The PDK used here is IHP SG13G2 with a modified .lib file: the timing, capacitance and power values were changed, while the .lef, .gds and wire RC files are unchanged. All results below are for the modified .lib, and differ from what the original PDK gives.

## config.mk

```make
export PLATFORM = ihp-sg13g2
export DESIGN_NAME = channel_readout_packer
export DESIGN_NICKNAME = d
export VERILOG_FILES = /design/src/rtl/channel_readout_packer.sv
export SDC_FILE = /design/constraint.sdc
export NUM_CORES = 1
export LEC_CHECK = 0
export BUFFER_PORTS_ARGS = -buffer_cell sg13g2_buf_2
export CAP_MARGIN = 20
export CORE_MARGIN = 24
export CORE_UTILIZATION = 30
export CTS_CLUSTER_SIZE = 4
export DETAILED_ROUTE_END_ITERATION = 8
export LIB_FILES = /design/modified/sg13g2_stdcell_typ_1p20V_25C.lib
export PLACE_DENSITY = 0.55
export RECOVER_POWER = 100
export SLEW_MARGIN = 15
export SYNTH_ARGS = -nofsm -noshare
export SYNTH_HDL_FRONTEND = slang
export SYNTH_SLANG_ARGS = --single-unit
```

## constraint.sdc

```tcl
create_clock -name clk -period 3.1 [get_ports clk]
set_input_delay 0.465 -clock clk [delete_from_list [all_inputs] [get_ports clk]]
set_output_delay 0.465 -clock clk [all_outputs]
set_load 0.005 [all_outputs]
```

## src/rtl/channel_readout_packer.sv

```systemverilog
// Readout stage for one ring-buffer channel. It frames the returned samples as
// header, data and trailer words and queues them in a FIFO for the host stream.
module channel_readout_packer #(
   parameter int WIDTH     = 12,
   parameter int SIZE      = 12,
   parameter int FIFO_LOG2 = 4,
   parameter int TIMEOUT   = 4095
) (
   input  logic             clk,
   input  logic             reset,
   input  logic             start,
   input  logic [3:0]       chan_id,
   input  logic [SIZE-1:0]  how_many,
   output logic             read_request,
   input  logic             ro_enable,
   input  logic             rodone_n,
   input  logic [WIDTH-1:0] sample_in,
   output logic [15:0]      out_data,
   output logic             out_valid,
   input  logic             out_ready,
   output logic             busy,
   output logic             overflow
);

   // state   | meaning
   // IDLE    | waiting for start
   // HDR0    | push {A, how_many}
   // HDR1    | push {B, 00, chan_id}
   // COLLECT | read_request high, push one data word per valid sample
   // TRL     | push {E|F, count}, then back to IDLE
   typedef enum logic [2:0] {
      S_IDLE,
      S_HDR0,
      S_HDR1,
      S_COLLECT,
      S_TRL
   } state_t;

   localparam int DEPTH = 1 << FIFO_LOG2;
   localparam int TW    = $clog2(TIMEOUT + 1);
   localparam logic [FIFO_LOG2:0] FULL_LVL = {1'b1, {FIFO_LOG2{1'b0}}};
   localparam logic [TW-1:0]      TO_LAST  = TW'(TIMEOUT - 1);

   state_t                 state_q, state_d;
   logic [SIZE-1:0]        how_many_q, how_many_d;
   logic [3:0]             chan_q, chan_d;
   logic [SIZE-1:0]        count_q, count_d;
   logic [TW-1:0]          timeout_q, timeout_d;
   logic                   timed_out_q, timed_out_d;
   logic                   overflow_q, overflow_d;
   logic                   read_request_q, read_request_d;

   logic [15:0]            mem_q [DEPTH];
   logic [FIFO_LOG2-1:0]   wr_ptr_q, wr_ptr_d;
   logic [FIFO_LOG2-1:0]   rd_ptr_q, rd_ptr_d;
   logic [FIFO_LOG2:0]     level_q, level_d;
   logic [15:0]            out_data_q, out_data_d;

   logic                   pop;
   logic                   can_push;
   logic                   push_req;
   logic                   do_push;
   logic [15:0]            push_data;
   logic                   sample_ok;

   assign pop       = (level_q != '0) && out_ready;
   assign can_push  = (level_q != FULL_LVL) || pop;
   assign sample_ok = ro_enable && rodone_n && read_request_q;
   assign do_push   = push_req && can_push;

   always_comb begin
      state_d     = state_q;
      how_many_d  = how_many_q;
      chan_d      = chan_q;
      count_d     = count_q;
      timeout_d   = timeout_q;
      timed_out_d = timed_out_q;
      overflow_d  = overflow_q;
      push_req    = 1'b0;
      push_data   = '0;

      case (state_q)
         S_IDLE: begin
            if (start) begin
               how_many_d  = how_many;
               chan_d      = chan_id;
               count_d     = '0;
               timeout_d   = '0;
               timed_out_d = 1'b0;
               overflow_d  = 1'b0;
               state_d     = S_HDR0;
            end
         end
         S_HDR0: begin
            push_req  = 1'b1;
            push_data = {4'hA, how_many_q};
            if (can_push) state_d = S_HDR1;
         end
         S_HDR1: begin
            push_req  = 1'b1;
            push_data = {4'hB, 8'h00, chan_q};
            if (can_push) state_d = (how_many_q != '0) ? S_COLLECT : S_TRL;
         end
         S_COLLECT: begin
            if ((count_q == how_many_q) || (ro_enable && !rodone_n)) begin
               state_d = S_TRL;
            end else if (sample_ok) begin
               // a dropped sample is still counted to stay aligned with the channel
               push_req  = 1'b1;
               push_data = {4'h0, sample_in};
               count_d   = count_q + 1'b1;
               timeout_d = '0;
               if (!can_push) overflow_d = 1'b1;
            end else if (timeout_q == TO_LAST) begin
               state_d     = S_TRL;
               timed_out_d = 1'b1;
            end else begin
               timeout_d = timeout_q + 1'b1;
            end
         end
         S_TRL: begin
            push_req  = 1'b1;
            push_data = {(timed_out_q ? 4'hF : 4'hE), count_q};
            if (can_push) state_d = S_IDLE;
         end
         default: state_d = S_IDLE;
      endcase
   end

   assign read_request_d = (state_d == S_COLLECT);

   always_comb begin
      wr_ptr_d   = wr_ptr_q + FIFO_LOG2'(do_push);
      rd_ptr_d   = rd_ptr_q + FIFO_LOG2'(pop);
      level_d    = level_q + (FIFO_LOG2 + 1)'(do_push) - (FIFO_LOG2 + 1)'(pop);
      out_data_d = out_data_q;
      // head slot may be the one being written this cycle (empty or drained FIFO)
      if (level_d != '0) begin
         out_data_d = (do_push && (wr_ptr_q == rd_ptr_d)) ? push_data : mem_q[rd_ptr_d];
      end
   end

   always_ff @(posedge clk) begin
      if (reset) begin
         state_q        <= S_IDLE;
         how_many_q     <= '0;
         chan_q         <= '0;
         count_q        <= '0;
         timeout_q      <= '0;
         timed_out_q    <= 1'b0;
         overflow_q     <= 1'b0;
         read_request_q <= 1'b0;
         wr_ptr_q       <= '0;
         rd_ptr_q       <= '0;
         level_q        <= '0;
         out_data_q     <= '0;
      end else begin
         state_q        <= state_d;
         how_many_q     <= how_many_d;
         chan_q         <= chan_d;
         count_q        <= count_d;
         timeout_q      <= timeout_d;
         timed_out_q    <= timed_out_d;
         overflow_q     <= overflow_d;
         read_request_q <= read_request_d;
         wr_ptr_q       <= wr_ptr_d;
         rd_ptr_q       <= rd_ptr_d;
         level_q        <= level_d;
         out_data_q     <= out_data_d;
      end
   end

   always_ff @(posedge clk) begin
      if (do_push) mem_q[wr_ptr_q] <= push_data;
   end

   assign read_request = read_request_q;
   assign busy         = (state_q != S_IDLE);
   assign overflow     = overflow_q;
   assign out_valid    = (level_q != '0);
   assign out_data     = out_data_q;

endmodule

```

## ihp-sg13g2_excerpts/config.mk

```make
# From ihp-sg13g2/config.mk (excerpt)
# A value set with ?= is a default, which the design's own settings replace.
export DONT_USE_CELLS += \
sg13g2_lgcp_1 \
sg13g2_sighold \
sg13g2_slgcp_1 \
sg13g2_dfrbp_2
export MIN_ROUTING_LAYER    ?= Metal2
export MAX_ROUTING_LAYER    ?= Metal5
```

## ihp-sg13g2_excerpts/tech.lef

```lef
# From ihp-sg13g2/lef/sg13g2_tech.lef (excerpt)
LAYER Metal1
  TYPE ROUTING ;
  DIRECTION HORIZONTAL ;
  PITCH 0.42 ;
  WIDTH 0.16 ;
END Metal1
LAYER Metal2
  TYPE ROUTING ;
  DIRECTION VERTICAL ;
  PITCH 0.48 ;
  WIDTH 0.20 ;
END Metal2
LAYER Metal3
  TYPE ROUTING ;
  DIRECTION HORIZONTAL ;
  PITCH 0.42 ;
  WIDTH 0.20 ;
END Metal3
LAYER Metal4
  TYPE ROUTING ;
  DIRECTION VERTICAL ;
  PITCH 0.48 ;
  WIDTH 0.20 ;
END Metal4
LAYER Metal5
  TYPE ROUTING ;
  DIRECTION HORIZONTAL ;
  PITCH 0.42 ;
  WIDTH 0.20 ;
END Metal5
# From ihp-sg13g2/lef/sg13g2_stdcell.lef (excerpt)
SITE CoreSite
  CLASS CORE ;
  SIZE 0.48 BY 3.78 ;
END CoreSite
```

## ihp-sg13g2_excerpts/setRC.tcl

```tcl
# From ihp-sg13g2/setRC.tcl (excerpt)
# Resistance in kohm and capacitance in pF, per um of wire. Final timing uses extracted values instead.
set_layer_rc -layer Metal2 -resistance 2.53519E-03 -capacitance 1.69121E-04
set_layer_rc -layer Metal3 -resistance 1.54329E-03 -capacitance 1.82832E-04
set_layer_rc -layer Metal4 -resistance 6.31424E-04 -capacitance 1.66454E-04
set_layer_rc -layer Metal5 -resistance 6.84051E-04 -capacitance 8.57431E-05
set_wire_rc -signal -resistance 2.07259E-03 -capacitance 1.73072E-04
set_wire_rc -clock -resistance 2.48603E-03 -capacitance 1.44812E-04
```

## ihp-sg13g2_excerpts/modified/cells.lib

```liberty
/* modified .lib (not the original values) */
/* Excerpt of the modified library that the flow read. Cells: for some kinds of gate, the type with
   the most total area after synthesis of run 1. Some cells of the worst setup path after layout of
   run 1 are included. Delay tables are given for some arcs of that path, cut to the rows and
   columns near its slews and loads. Of an arc's conditions, only those that set its delay on the
   path are kept. Further tables are examples, with their first few index points only. Everything
   else is left out. */
/* /design/modified/sg13g2_stdcell_typ_1p20V_25C.lib (modified) */
library (sg13g2_stdcell_typ_1p20V_25C) {
  delay_model : table_lookup;
  capacitive_load_unit (1,pf);
  leakage_power_unit : "1pW";
  time_unit : "1ns";
  voltage_unit : "1V";
  nom_voltage : 1.2;
  power_lut_template (POWER_7x7ds1) {
    variable_1 : input_transition_time;
    variable_2 : total_output_net_capacitance;
  }
  lu_table_template (TIMING_DELAY_7x7ds1) {
    variable_1 : input_net_transition;
    variable_2 : total_output_net_capacitance;
  }
  power_lut_template (passive_POWER_7x1ds1) {
    variable_1 : input_transition_time;
  }
  cell (sg13g2_a21oi_1) {
    area : 9.072;
    cell_leakage_power : 206.059;
    pin (Y) {
      direction : "output";
      function : "!((A1*A2)+B1)";
      internal_power () {
        related_pin : "B1";
        rise_power (POWER_7x7ds1) {
          index_1 ("0.0186, 0.0966");
          index_2 ("0.001, 0.0234, 0.039");
          values ( \
            "0.00211659, 0.00253889, 0.00249994", \
            "0.00206049, 0.00230401, 0.00234934" \
          );
        }
      }
    }
    pin (A1) {
      direction : "input";
      capacitance : 0.00319476;
    }
    pin (A2) {
      direction : "input";
      capacitance : 0.00323246;
    }
    pin (B1) {
      direction : "input";
      capacitance : 0.00305099;
    }
  }
  cell (sg13g2_a22oi_1) {
    area : 10.8486;
    pin (Y) {
      direction : "output";
      function : "!((A1*A2)+(B1*B2))";
      timing () {
        related_pin : "B2";
        timing_sense : negative_unate;
        timing_type : combinational;
        when : "(A1 * !A2)";
        cell_rise (TIMING_DELAY_7x7ds1) {
          index_1 ("0.0186, 0.0966");
          index_2 ("0.001, 0.0234");
          values ( \
            "0.0581634, 0.215737", \
            "0.0912948, 0.257817" \
          );
        }
      }
    }
    pin (A1) {
      direction : "input";
      capacitance : 0.00328983;
    }
    pin (A2) {
      direction : "input";
      capacitance : 0.00328143;
    }
    pin (B1) {
      direction : "input";
      capacitance : 0.00322014;
    }
    pin (B2) {
      direction : "input";
      capacitance : 0.00319631;
    }
  }
  cell (sg13g2_and2_1) {
    area : 9.072;
    cell_leakage_power : 196.782;
    pin (X) {
      direction : "output";
      function : "(A*B)";
      timing () {
        related_pin : "A";
        timing_sense : positive_unate;
        timing_type : combinational;
        cell_rise (TIMING_DELAY_7x7ds1) {
          index_1 ("0.0966, 0.174");
          index_2 ("0.001, 0.0234");
          values ( \
            "0.123109, 0.210306", \
            "0.149514, 0.237744" \
          );
        }
      }
    }
    pin (A) {
      direction : "input";
      capacitance : 0.00266969;
    }
    pin (B) {
      direction : "input";
      capacitance : 0.00266293;
    }
  }
  cell (sg13g2_buf_1) {
    area : 7.2576;
    pin (X) {
      direction : "output";
      function : "A";
      timing () {
        related_pin : "A";
        timing_sense : positive_unate;
        timing_type : combinational;
        cell_rise (TIMING_DELAY_7x7ds1) {
          index_1 ("0.0966, 0.174, 0.3294");
          index_2 ("0.001, 0.0234, 0.039, 0.0648, 0.108");
          values ( \
            "0.0962502, 0.173104, 0.223735, 0.30704, 0.446628", \
            "0.120394, 0.198104, 0.248638, 0.332084, 0.471484", \
            "0.154173, 0.235137, 0.285576, 0.368645, 0.507882" \
          );
        }
      }
    }
    pin (A) {
      direction : "input";
      capacitance : 0.00181071;
    }
  }
  cell (sg13g2_buf_2) {
    area : 9.072;
    cell_leakage_power : 413.923;
    pin (X) {
      direction : "output";
      function : "A";
    }
    pin (A) {
      direction : "input";
      capacitance : 0.00209541;
    }
  }
  cell (sg13g2_dfrbpq_1) {
    area : 48.9888;
    cell_leakage_power : 1230.34;
    pin (Q) {
      direction : "output";
      function : "IQ";
      timing () {
        related_pin : "CLK";
        timing_sense : non_unate;
        timing_type : rising_edge;
        cell_fall (TIMING_DELAY_7x7ds1) {
          index_1 ("0.0186, 0.0966, 0.174");
          index_2 ("0.001, 0.0234, 0.039, 0.0648");
          values ( \
            "0.146571, 0.198662, 0.231544, 0.285816", \
            "0.182299, 0.23451, 0.267523, 0.321766", \
            "0.206318, 0.258502, 0.291478, 0.345704" \
          );
        }
      }
    }
    pin (CLK) {
      direction : "input";
      capacitance : 0.00276968;
      internal_power () {
        rise_power (passive_POWER_7x1ds1) {
          index_1 ("0.0186, 0.0966, 0.174");
          values ( \
            "0.00740136, 0.00714254, 0.00716022" \
          );
        }
      }
    }
    pin (D) {
      direction : "input";
      capacitance : 0.00141962;
    }
    pin (RESET_B) {
      direction : "input";
      capacitance : 0.00508666;
    }
    ff (IQ,IQN) {
      clear : "RESET_B'";
      clocked_on : "CLK";
      next_state : "D";
    }
  }
  cell (sg13g2_inv_1) {
    area : 5.4432;
    cell_leakage_power : 147.427;
    pin (Y) {
      direction : "output";
      function : "!(A)";
      timing () {
        related_pin : "A";
        timing_sense : negative_unate;
        timing_type : combinational;
        cell_rise (TIMING_DELAY_7x7ds1) {
          index_1 ("0.0186, 0.0966, 0.174");
          index_2 ("0.001, 0.0234");
          values ( \
            "0.0298188, 0.123101", \
            "0.0577584, 0.1847", \
            "0.071716, 0.233493" \
          );
        }
      }
    }
    pin (A) {
      direction : "input";
      capacitance : 0.00309685;
    }
  }
  cell (sg13g2_mux2_1) {
    area : 18.144;
    cell_leakage_power : 450.8;
    pin (X) {
      direction : "output";
      function : "(!S*A0)+(S*A1)";
      internal_power () {
        related_pin : "S";
        rise_power (POWER_7x7ds1) {
          index_1 ("0.0186, 0.0966");
          index_2 ("0.001, 0.0234");
          values ( \
            "0.00717065, 0.00747132", \
            "0.00709849, 0.00738392" \
          );
        }
      }
    }
    pin (A0) {
      direction : "input";
      capacitance : 0.0030308;
    }
    pin (A1) {
      direction : "input";
      capacitance : 0.00314422;
    }
    pin (S) {
      direction : "input";
      capacitance : 0.00550484;
    }
  }
  cell (sg13g2_mux4_1) {
    area : 38.1024;
    pin (X) {
      direction : "output";
      function : "(A0*(!S0*!S1))+(A1*(S0*!S1))+(A2*(!S0*S1))+(A3*(S0*S1))";
      timing () {
        related_pin : "S0";
        timing_sense : negative_unate;
        timing_type : combinational;
        when : "(A2 * !A3 * S1)";
        cell_fall (TIMING_DELAY_7x7ds1) {
          index_1 ("0.0966, 0.174, 0.3294");
          index_2 ("0.001, 0.0234");
          values ( \
            "0.311789, 0.419257", \
            "0.345381, 0.452732", \
            "0.394808, 0.501905" \
          );
        }
      }
    }
    pin (A0) {
      direction : "input";
      capacitance : 0.00303282;
    }
    pin (A1) {
      direction : "input";
      capacitance : 0.00300812;
    }
    pin (A2) {
      direction : "input";
      capacitance : 0.00303134;
    }
    pin (A3) {
      direction : "input";
      capacitance : 0.00309866;
    }
    pin (S0) {
      direction : "input";
      capacitance : 0.00899117;
    }
    pin (S1) {
      direction : "input";
      capacitance : 0.00546967;
    }
  }
  cell (sg13g2_nand2_1) {
    area : 7.2576;
    cell_leakage_power : 143.805;
    pin (Y) {
      direction : "output";
      function : "!(A*B)";
      timing () {
        related_pin : "A";
        timing_sense : negative_unate;
        timing_type : combinational;
        cell_rise (TIMING_DELAY_7x7ds1) {
          index_1 ("0.0186, 0.0966");
          index_2 ("0.001, 0.0234, 0.039");
          values ( \
            "0.0283975, 0.108575, 0.16262", \
            "0.054632, 0.161891, 0.217864" \
          );
        }
      }
    }
    pin (A) {
      direction : "input";
      capacitance : 0.00288593;
    }
    pin (B) {
      direction : "input";
      capacitance : 0.00297812;
    }
  }
  cell (sg13g2_nor2_1) {
    area : 7.2576;
    cell_leakage_power : 143.458;
    pin (Y) {
      direction : "output";
      function : "!(A+B)";
    }
    pin (A) {
      direction : "input";
      capacitance : 0.00343597;
    }
    pin (B) {
      direction : "input";
      capacitance : 0.00329854;
    }
  }
  cell (sg13g2_nor4_2) {
    area : 21.7728;
    pin (Y) {
      direction : "output";
      function : "!(A+B+C+D)";
      timing () {
        related_pin : "A";
        timing_sense : negative_unate;
        timing_type : combinational;
        cell_rise (TIMING_DELAY_7x7ds1) {
          index_1 ("0.0186, 0.0966, 0.174, 0.3294");
          index_2 ("0.001, 0.0468");
          values ( \
            "0.126773, 0.44017", \
            "0.155792, 0.469817", \
            "0.174778, 0.492086", \
            "0.200568, 0.53121" \
          );
        }
      }
    }
    pin (A) {
      direction : "input";
      capacitance : 0.00650753;
    }
    pin (B) {
      direction : "input";
      capacitance : 0.00646039;
    }
    pin (C) {
      direction : "input";
      capacitance : 0.00640943;
    }
    pin (D) {
      direction : "input";
      capacitance : 0.00625339;
    }
  }
  cell (sg13g2_o21ai_1) {
    area : 9.072;
    cell_leakage_power : 276.075;
    pin (Y) {
      direction : "output";
      function : "!((A1+A2)*B1)";
      timing () {
        related_pin : "A2";
        timing_sense : negative_unate;
        timing_type : combinational;
        cell_fall (TIMING_DELAY_7x7ds1) {
          index_1 ("0.0186, 0.0966, 0.174");
          index_2 ("0.001, 0.0234, 0.039");
          values ( \
            "0.0601633, 0.20452, 0.302726", \
            "0.0957254, 0.258174, 0.357648", \
            "0.115165, 0.302408, 0.406598" \
          );
        }
      }
    }
    pin (A1) {
      direction : "input";
      capacitance : 0.00266352;
    }
    pin (A2) {
      direction : "input";
      capacitance : 0.00263907;
    }
    pin (B1) {
      direction : "input";
      capacitance : 0.00253561;
    }
  }
  cell (sg13g2_or4_1) {
    area : 14.5152;
    cell_leakage_power : 289.174;
    pin (X) {
      direction : "output";
      function : "(A+B+C+D)";
      timing () {
        related_pin : "A";
        timing_sense : positive_unate;
        timing_type : combinational;
        cell_rise (TIMING_DELAY_7x7ds1) {
          index_1 ("0.0186, 0.0966, 0.174");
          index_2 ("0.001, 0.0234");
          values ( \
            "0.070252, 0.142679", \
            "0.115055, 0.187323", \
            "0.146015, 0.219567" \
          );
        }
      }
    }
    pin (A) {
      direction : "input";
      capacitance : 0.00201852;
    }
    pin (B) {
      direction : "input";
      capacitance : 0.00194778;
    }
    pin (C) {
      direction : "input";
      capacitance : 0.00192222;
    }
    pin (D) {
      direction : "input";
      capacitance : 0.00185819;
    }
  }
  cell (sg13g2_tiehi) {
    area : 7.2576;
    cell_leakage_power : 113.229;
    pin (L_HI) {
      direction : "output";
      function : "1";
    }
  }
  cell (sg13g2_xnor2_1) {
    area : 14.5152;
    cell_leakage_power : 227.877;
    pin (Y) {
      direction : "output";
      function : "!(A^B)";
      timing () {
        related_pin : "A";
        timing_sense : non_unate;
        timing_type : combinational;
        cell_rise (TIMING_DELAY_7x7ds1) {
          index_1 ("0.0966, 0.174");
          index_2 ("0.001, 0.0234");
          values ( \
            "0.112255, 0.299459", \
            "0.135695, 0.337523" \
          );
        }
      }
    }
    pin (A) {
      direction : "input";
      capacitance : 0.00500339;
    }
    pin (B) {
      direction : "input";
      capacitance : 0.0045286;
    }
  }
}
```

# results with the modified .lib
Cells and area after synthesis of run 1, for the excerpt's cell types
instances and area
  cell type                      count  total area (um^2)
  dfrbpq_1                       314    15,382.5
  a21oi_1                        195    1,769.0
  mux2_1                         96     1,741.8
  nor2_1                         231    1,676.5
  mux4_1                         32     1,219.3
  nand2_1                        134    972.5
  o21ai_1                        103    934.4
  buf_2                          70     635.0
  buf_1                          84     609.6
  inv_1                          111    604.2
  xnor2_1                        31     450.0
  a22oi_1                        34     368.9
  and2_1                         35     317.5
  or4_1                          8      116.1
  nor4_2                         2      43.5
  tiehi                          1      7.3
  types not in the excerpt (20)  200    2,418.6
  total                          1,681  29,266.8

Cell delays on the worst setup path of the routed design of run 1
Extracted parasitics: loads include the wires, and delays are computed at the effective capacitance, not at the whole load.

start of the path
  path kind = register -> register
  launch clock arrival = 0.3514 ns

arc by arc
  cell type  arc     transitions  wire delay to the input (ns)  slew at the input (ns)  load (pF)  arc delay (ns)  arrival at the output (ns)
  dfrbpq_1   CLK->Q  rise->fall   0.0000                        0.0239                  0.0361     0.2276          0.5789
  nor4_2     A->Y    fall->rise   0.0006                        0.1101                  0.0205     0.2928          0.8723
  a21oi_1    A2->Y   rise->fall   0.0002                        0.2590                  0.0087     0.1798          1.0524
  xnor2_1    A->Y    fall->rise   0.0001                        0.1129                  0.0033     0.1366          1.1890
  buf_2      A->X    rise->rise   0.0000                        0.1182                  0.0395     0.1853          1.3744
  buf_1      A->X    rise->rise   0.0009                        0.1051                  0.0103     0.1308          1.5060
  buf_2      A->X    rise->rise   0.0002                        0.0608                  0.0783     0.2211          1.7273
  buf_1      A->X    rise->rise   0.0007                        0.1916                  0.0506     0.2896          2.0177
  buf_1      A->X    rise->rise   0.0011                        0.2448                  0.0659     0.3516          2.3704
  mux4_1     S0->X   rise->fall   0.0015                        0.3160                  0.0102     0.4347          2.8065
  a22oi_1    B2->Y   fall->rise   0.0003                        0.0850                  0.0034     0.1038          2.9106
  and2_1     A->X    rise->rise   0.0000                        0.1194                  0.0046     0.1449          3.0556
  o21ai_1    A2->Y   rise->fall   0.0000                        0.0437                  0.0026     0.0826          3.1382

end of the path
  arrival = 3.1382 ns
  required time = 3.3164 ns
  slack = 0.1781 ns

# results with the modified .lib
==> key figures, run 1 <==
Status
  • Violated checks: max-fanout violations
  • Status: complete, but fails checks

Critical path
  • Critical path launch point type: flip-flop
  • Worst EP arrival: 3140 ps
  • FF-to-FF path depth: 12
  • Worst-path fanout max: 8
  • Worst path required time: 3320 ps
  • RR Endpoint: out_data[0]$_SDFFE_PP0P_
  • Reg-to-Reg Start: level_q[2]$_SDFF_PP0_
  • R2R Setup Slk: 180 ps
  • CP Class: reg -> reg
  • CP Capture Type: flip-flop

STA
  • Final setup violation count: 0
  • RSZ-0062 raised after global routing: no
  • Fin. Hold Viols: 0
  • Final min period: 2920 ps
  • Max-fanout violation count: 1
  • TNS Setup: 0 ps
  • Fin crit share: 94.3%
  • Clock Skews: 7.28 ps
  • Rel. slew slack: 62.4%
  • Worst slew pin tran: 942 ps
  • Count of pins over their slew limit: 0
  • FMAX: 342 MHz

Die
  • Core area: 95500 µm²
  • Die height: 360 µm
  • Die Footprint: 130000 µm²
  • Starting density of the core: 30.6%
  • Die width: 360 µm
  • Row count: 81
  • Tap cells: 0
  • Io pins: 54

Yosys
  • Syn Inst Count: 1681
  • Post-synthesis average cell area: 17.4 µm²
  • Register area share after synthesis: 52.6%
  • Cell variety after synth: 36
  • Share of the synthesized area in the top cell type: 52.6%
  • Yosys reg bits: 314
  • YS warnings: 1
  • Top cells by area, synth: dfrbpq_1 53%, a21oi_1 6.0%, mux2_1 6.0%
  • Yosys top cell by area: dfrbpq_1
  • Syn Std Cell Area: 29300 µm²

Placement
  • Port Buf Inserts: 53
  • Placer Congestion: 0.495
  • Dpl hpwl: 50.1 mm

Clock network
  • # clock sinks: 314
  • H-tree levels: 4
  • Clock slew at reported path FFs: 20 ps
  • Hold buffers post-CTS: 0
  • Max clock buf depth: 3
  • Clock Latency Late Sink: 350 ps
  • CTS tree: done
  • Clock buffer count from CTS: 96
  • Root Buffer: buf_16

Final layout
  • Most frequent cells in the layout: 314 x dfrbpq_1, 314 x tiehi, 232 x nor2_1
  • Fraction of layout instances using a drive strength above 1: 6.75%
  • Nets: 2198
  • Area Growth Syn to Fin: 23.7%
  • Final design utilization: 37.9%
  • ANT cells: 0

Worst hold path
  • Worst Hold End: mem_q[0][10]$_DFFE_PP_
  • HP Start: mem_q[0][10]$_DFFE_PP_
  • Hold Path Cell Cnt: 2
  • Min-delay worst type: reg -> reg

Power
  • Lkg Pwr: 7750 nW
  • PD cells: 299 nW/µm²
  • VDD IR max: 4.25 mV

Detailed routing
  • Routed vias: 12600
  • Initial drt markers: 535
  • Post-DR vias/cell: 5.84
  • WL/cell: 29.6 µm
  • Routed Antenna Nets: 0
  • TritonRoute pass-1 iters: 4
  • Drt total wl: 64.1 mm
  • DRC errors left: 0

GRT
  • Initial antenna violation count: 0
  • Largest net degree at the start of global routing: 17
  • Grt ovf: 0
  • Vias in the first global route: 13000
  • All-Layer GR Usage: 6.35%
  • First-pass GRT wire length: 95.8 mm

Run
  • Number of max-cap violations: 0
## kinds of logic after synthesis
| group | share of synthesized area [%] |
|---|---|
| muxes | 10.1 |
| buffers and inverters | 7.59 |
| and+or+nand+nor | 14.7 |
| AOI/OAI and AO/OA | 12.6 |
| other | 0.0248 |
| xor gates and xnor gates | 2.38 |
| DFF | 52.6 |
## how the worst max path moves through the flow
stage / depth (start not counted) / to / slack, ps / start
detailed placement: 10 / out_data[3]$_SDFFE_PP0P_ / -10 / out_ready
global route: 7 / mem_q[14][2]$_DFFE_PP_ / 20 / how_many_q[2]$_SDFFE_PP0P_
finish: 12 / out_data[0]$_SDFFE_PP0P_ / 180 / level_q[2]$_SDFF_PP0_
global placement: 10 / out_data[3]$_SDFFE_PP0P_ / 30 / out_ready
CTS: 8 / out_data[3]$_SDFFE_PP0P_ / 80 / level_q[2]$_SDFF_PP0_
floorplan: 12 / out_data[0]$_SDFFE_PP0P_ / 810 / out_ready
## worst max-delay path, stage by stage, from the launching register on
cell and delay [ps]:
dfrbpq_1 230, nor4_2 290, a21oi_1 180, xnor2_1 140, buf_2 190, buf_1 130
buf_2 220, buf_1 290, buf_1 350, mux4_1 430, a22oi_1 100, and2_1 140
o21ai_1 80
## through the flow
| stage | worst slack (ps) | power, mW | instances | hold WS, ps | cell area [µm²] |
|---|---|---|---|---|---|
| floorplan | 810 | 5.58 | 1994 | 271 | 31500 |
| CTS | 80.5 | 10.9 | 2159 | 271 | 36200 |
| finish | 178 | 10.8 | 2164 | 303 | 36200 |
| global route | 15.4 | 11.3 | 2164 | 262 | 36200 |
| global placement | 33.5 | 6.16 | 2061 | 295 | 31800 |
| detailed placement | -10.4 | 6.19 | 2061 | 298 | 31800 |
## where the power goes
part           internal, mW  total, mW  switching (mW)
sequential             4.03       4.24           0.215
combinational         0.703       1.91            1.20
clock                  3.16       4.66            1.49
total                  7.89       10.8            2.91
## layout make-up
class	count	area, µm²
multi-input cells	1079	11600
repair buffers	248	1880
clock inverters	1	7.26
fillers	5950	59300
clock buffers	97	4400
inverters	111	604
tie cells	314	2280
flip-flops and latches	314	15400
## sequential cells by signal, indices dropped and copies added (netlist names), 4 cells and up
signal	count
timeout_q	12
out_data	15
rd_ptr_q	4
mem_q	240
wr_ptr_q	4
level_q	5
chan_q	4
how_many_q	12
count_q	12
## repair_timing
action,in CTS,in global routing
setup buffers,0,5
setup endpoints to repair,0,11
resized for setup,0,0
## Yosys cell counts (all sizes together)
cell type / number
nor4: 13
xnor2: 31
a22oi: 34
nand3: 37
and2: 35
nor2b: 10
nand2: 135
a221oi: 41
or3: 5
mux2: 96
mux4: 32
o21ai: 103
or4: 8
nand3b: 4
buf: 176
a21oi: 196
inv: 111
and3: 1
tiehi: 1
nor3: 19
or2: 3
nand4: 14
nand2b: 11
and4: 1
nor2: 232
a21o: 1
xor2: 17
dfrbpq: 314
## layer usage
layer | vias to the layer above | wire length (µm) | GRT usage [%]
Metal1 | 6641 | - | -
Metal2 | 5848 | 31500 | 14.1
Metal3 | 150 | 31700 | 11.5
Metal4 | 0 | 958 | 0
Metal5 | - | 0 | 0
No activity file was read; power rests on OpenSTA's default activity.
==> run 2: changes to the inputs <==
ABC_AREA = 0   (was unset)
CORE_MARGIN = 35   (was 24)
# results with the modified .lib
==> run 2 against run 1 <==
The run still ends with max-fanout violations unresolved. Clock skew grew 6.5 ps. Global-route usage shrank 0.69 points. Critical path depth shrank 3. Final cell count grew 0.46%. Sequential power is essentially flat. Sequential share of layout area shrank 0.096 points. First-iteration DRC count grew 12%. Register-to-register slack gained 70 ps. Hold slack lost 13 ps. Flip-flop and latch count is the same.
==> key figures, run 2 (synthesized netlist as in run 1, its figures left out) <==
Status
  • Status: complete, but fails checks
  • Violated checks: max-fanout violations

Final layout
  • Number of flip-flops under the largest register name: 240
  • ANT cells: 0
  • Area Growth Syn to Fin: 23.9%
  • Biggest register: mem_q
  • Most frequent cells in the layout: 314 x dfrbpq_1, 314 x tiehi, 231 x nor2_1
  • Fraction of layout instances using a drive strength above 1: 6.90%
  • Nets: 2208
  • Design Area, Final: 36300 µm²

Detailed routing
  • Drt total wl: 64.6 mm
  • WL/cell: 29.7 µm
  • Routed vias: 12800
  • DRC errors left: 0
  • Post-DR vias/cell: 5.88
  • TritonRoute pass-1 iters: 5
  • Routed Antenna Nets: 0
  • Initial drt markers: 597

Clock network
  • Max clock buf depth: 3
  • # clock sinks: 314
  • Root Buffer: buf_16
  • CTS tree: done
  • Clock Latency Late Sink: 360 ps
  • Hold buffers post-CTS: 0
  • Clock slew at reported path FFs: 30 ps
  • H-tree levels: 4
  • Clock buffer count from CTS: 96
  • Post-cts repair resize count: 0

STA
  • Final min period: 2850 ps
  • FMAX: 351 MHz
  • Final setup violation count: 0
  • Worst slew pin tran: 599 ps
  • Clock Skews: 13.7 ps
  • RSZ-0062 raised after global routing: no
  • Fin crit share: 91.9%
  • Rel. slew slack: 76.1%
  • TNS Setup: 0 ps
  • Fin. Hold Viols: 0
  • Count of pins over their slew limit: 0
  • Max-fanout violation count: 1

Critical path
  • CP Capture Type: flip-flop
  • CP Class: reg -> reg
  • CP max stage delay: 490 ps
  • Worst path required time: 3320 ps
  • Worst-path fanout max: 8
  • Worst EP arrival: 3070 ps
  • Critical path launch point type: flip-flop
  • Crit path cell chain: or4_1 -> o21ai_1 -> buf_1 -> xor2_1 -> buf_1 -> mux4_1 -> a22oi_1 -> and2_1 -> o21ai_1
  • Slowest CP cell: xor2_1

Die
  • Core area: 95500 µm²
  • Io pins: 54
  • Die height: 382 µm
  • Row count: 81
  • Die Footprint: 146000 µm²
  • Starting density of the core: 30.6%
  • Die width: 382 µm
  • Tap cells: 0

Placement
  • Dpl hpwl: 50.6 mm
  • Port Buf Inserts: 53
  • Placed instance area: 31900 µm²
  • Placer Congestion: 0.491

Power
  • VDD IR max: 12.0 mV
  • Lkg Pwr: 7750 nW
  • PD cells: 299 nW/µm²

Worst hold path
  • Min-delay worst type: in -> reg

GRT
  • Grt ovf: 0
  • Largest net degree at the start of global routing: 17
  • Initial antenna violation count: 0
  • All-Layer GR Usage: 5.66%
  • First-pass GRT wire length: 96.8 mm
  • Vias in the first global route: 13300

Run
  • Number of max-cap violations: 0
## run 2: cell type report
| type | count | area, µm² |
|---|---|---|
| Multi-Input combinational cell | 1079 | 11600 |
| Clock buffer | 97 | 4400 |
| Inverter | 111 | 604 |
| Timing Repair Buffer | 258 | 1960 |
| Sequential cell | 314 | 15400 |
| Clock inverter | 1 | 7.26 |
| Tie cell | 314 | 2280 |
| Fill cell | 5926 | 59300 |
## run 2: worst max-delay path: cells and delay by family (launching register included)
kind	cells	cell delay, ps
AO/OA/AOI/OAI	3	480
XOR/XNOR	1	490
buffers and inverters	2	690
flip-flops	1	240
multiplexers	1	360
AND/OR/NAND/NOR	2	460
## run 2: metal layers
layer   GRT usage [%]  wire length, µm  vias to the layer above  share of wire, %
Metal1              -                -                     6668                 -
Metal2           13.1            32900                     5869                51
Metal3           9.86            30600                      237                47
Metal4              0             1070                        4               1.7
Metal5              0               18                        -             0.028
## run 2: power breakdown
group | switching (mW) | internal, mW
clock | 1.51 | 3.16
combinational | 1.25 | 0.703
sequential | 0.201 | 4.03
## run 2: path summary, 6_finish.rpt
path / startpoint / to / slack [ps] / cells after the start
max: level_q[1]$_SDFF_PP0_ / out_data[14]$_SDFFE_PP0P_ / 250 / 9
min: reset / timeout_q[2]$_SDFFE_PP0P_ / 290 / 2
max reg2reg: level_q[1]$_SDFF_PP0_ / out_data[14]$_SDFFE_PP0P_ / 250 / 9
min reg2reg: timed_out_q$_SDFFE_PP0P_ / timed_out_q$_SDFFE_PP0P_ / 310 / 2
## run 2: repair_timing
item,CTS,global route
endpoints found under the hold margin,0,0
setup endpoints to repair,0,4
setup buffers,0,4
## run 2: stage by stage
step | setup WS, ps | total power, mW | util, % | instances | hold WS (ps)
global route | 101 | 11.3 | 38.0 | 2174 | 249
global placement | 182 | 6.18 | 33.4 | 2072 | 297
detailed placement | 113 | 6.21 | 33.4 | 2072 | 301
finish | 253 | 10.9 | 38.0 | 2174 | 290
floorplan | 810 | 5.58 | - | 1994 | 271
CTS | 178 | 10.9 | 38.0 | 2170 | 243
==> run 3: changes to the inputs <==
CORE_UTILIZATION = 50   (was 30)
CTS_CLUSTER_DIAMETER = 150   (was unset)
PLACE_DENSITY = 0.79   (was 0.55)
REMOVE_ABC_BUFFERS = 1   (was unset)
# results with the modified .lib
==> run 3 against run 2 <==
The run still ends with max-fanout violations unresolved. Non-clock buffer count decreased by 10. Sequential power hardly changed. Clock power decreased by 0.9%. Core utilization is 25 points higher. Via count grew 4.8%. Hold slack worse by 43 ps. Critical path depth is 1 higher. Highest routed layer unchanged. Combinational power shrank 3%. Clock-buffer cell count is the same. Critical path type unchanged. Global-route usage rose by 2.7 points. Register-to-register slack lost 60 ps.
==> key figures, run 3 (synthesized netlist as in run 1, its figures left out) <==
Status
  • Status: complete, but fails checks
  • Violated checks: max-fanout violations

Final layout
  • Fraction of layout instances using a drive strength above 1: 6.47%
  • ANT cells: 0
  • Number of flip-flops under the largest register name: 240
  • Final Instance Count excl. Fillers: 2164
  • Nets: 2198
  • Final-layout fill cell count: 2727
  • Most frequent cells in the layout: 314 x dfrbpq_1, 314 x tiehi, 231 x nor2_1
  • Biggest register: mem_q
  • Area Growth Syn to Fin: 23.6%
  • Design Area, Final: 36200 µm²

Placement
  • Placed cells: 2063
  • Placer Congestion: 0.480
  • Port Buf Inserts: 53
  • Dpl hpwl: 47.4 mm
  • Pre-CTS WS: 15.0 ps
  • Placed instance area: 31800 µm²

GRT
  • Initial antenna violation count: 0
  • Vias in the first global route: 13200
  • Grt ovf: 0
  • Largest net degree at the start of global routing: 17
  • All-Layer GR Usage: 8.32%
  • First-pass GRT wire length: 96.0 mm

Die
  • Core area: 57500 µm²
  • Row count: 63
  • Io pins: 54
  • Tap cells: 0
  • Starting density of the core: 50.9%
  • Die width: 312 µm
  • Die height: 312 µm
  • Die Footprint: 97300 µm²

STA
  • Worst setup margin: 195 ps
  • Rel. slew slack: 72.4%
  • Count of pins over their slew limit: 0
  • Final setup violation count: 0
  • Fin crit share: 93.7%
  • Fin. Hold Viols: 0
  • FMAX: 344 MHz
  • Final min period: 2910 ps
  • Min Hold Slack: 247 ps
  • Worst slew pin tran: 692 ps
  • Clock Skews: 11.0 ps
  • RSZ-0062 raised after global routing: no
  • Max-fanout violation count: 1

Clock network
  • Hold buffers post-CTS: 0
  • Max clock buf depth: 3
  • H-tree levels: 4
  • Setup Buffers After CTS: 0
  • Post-cts repair resize count: 0
  • CTS tree: done
  • # clock sinks: 314
  • Root Buffer: buf_8
  • Clock buffer count from CTS: 96
  • Clock slew at reported path FFs: 20 ps
  • Clock Latency Late Sink: 430 ps

Power
  • Sw Share: 26.9%
  • Pint: 7.88 mW
  • Clock power frac: 43.1%
  • VDD IR max: 7.47 mV
  • Sequential share of power: 39.3%
  • PD cells: 298 nW/µm²
  • Combinational Power Share: 17.6%
  • Lkg Pwr: 3220 nW
  • Switching power: 2.90 mW

Critical path
  • Worst path required time: 3380 ps
  • CP Class: reg -> reg
  • Worst EP arrival: 3180 ps
  • CP Capture Type: flip-flop
  • Critical path launch point type: flip-flop
  • Worst-path fanout max: 8

Detailed routing
  • Routed vias: 13400
  • Routed Antenna Nets: 0
  • Initial drt markers: 799
  • Post-DR vias/cell: 6.19
  • WL/cell: 29.1 µm
  • TritonRoute pass-1 iters: 5
  • Drt total wl: 63.0 mm
  • DRC errors left: 0

Worst hold path
  • Min-delay worst type: in -> reg

Run
  • Number of max-cap violations: 0
[run 3: final timing paths]
path                               from                       end  slack (ps)  cells after the start
setup / recovery  level_q[2]$_SDFF_PP0_  out_data[2]$_SDFFE_PP0P_         190                     10
hold reg to reg   mem_q[8][8]$_DFFE_PP_     mem_q[8][8]$_DFFE_PP_         310                      2
setup reg to reg  level_q[2]$_SDFF_PP0_  out_data[2]$_SDFFE_PP0P_         190                     10
hold / removal               chan_id[2]    chan_q[2]$_SDFFE_PP0P_         250                      3
[run 3: through the flow]
step                      total power [mW]  TNS, ps  utilization (%)
after global placement                6.02        0             55.4
final                                 10.8        0             62.9
after detailed placement              6.09        0             55.4
after CTS                             10.8        0             63.0
after floorplan                       5.54   -71180                -
after global routing                  11.2        0             62.9
[run 3: layer usage]
metal	GRT usage, %	wire [µm]
Metal5	0	70
Metal2	21.5	33600
Metal3	12.3	25800
Metal4	0.353	3570
[run 3: power by group through the flow]
stage               clock network [mW]  registers [mW]  logic (mW)
floorplan                            0            4.19        1.35
global placement                     0            4.25        1.77
detailed placement                   0            4.27        1.83
CTS                               4.66            4.24        1.86
global route                      4.83            4.28        2.07
finish                            4.64            4.24        1.90
[run 3: worst max-delay path, cell delays in order (launching register included)]
cell	delay [ps]
dfrbpq_1	230
nor4_2	200
a21oi_1	140
xnor2_1	560
buf_2	350
buf_1	230
mux2_1	280
a221oi_1	320
o21ai_1	170
and2_1	130
o21ai_1	140
[run 3: final cells by class]
type / count / area (µm²) / area share [%]
clock inverters: 1 / 7.26 / 0.0201
multi-input cells: 1079 / 11600 / 32.2
tie cells: 314 / 2280 / 6.30
clock buffers: 97 / 4380 / 12.1
repair buffers: 248 / 1870 / 5.16
inverters: 111 / 604 / 1.67
flip-flops and latches: 314 / 15400 / 42.5
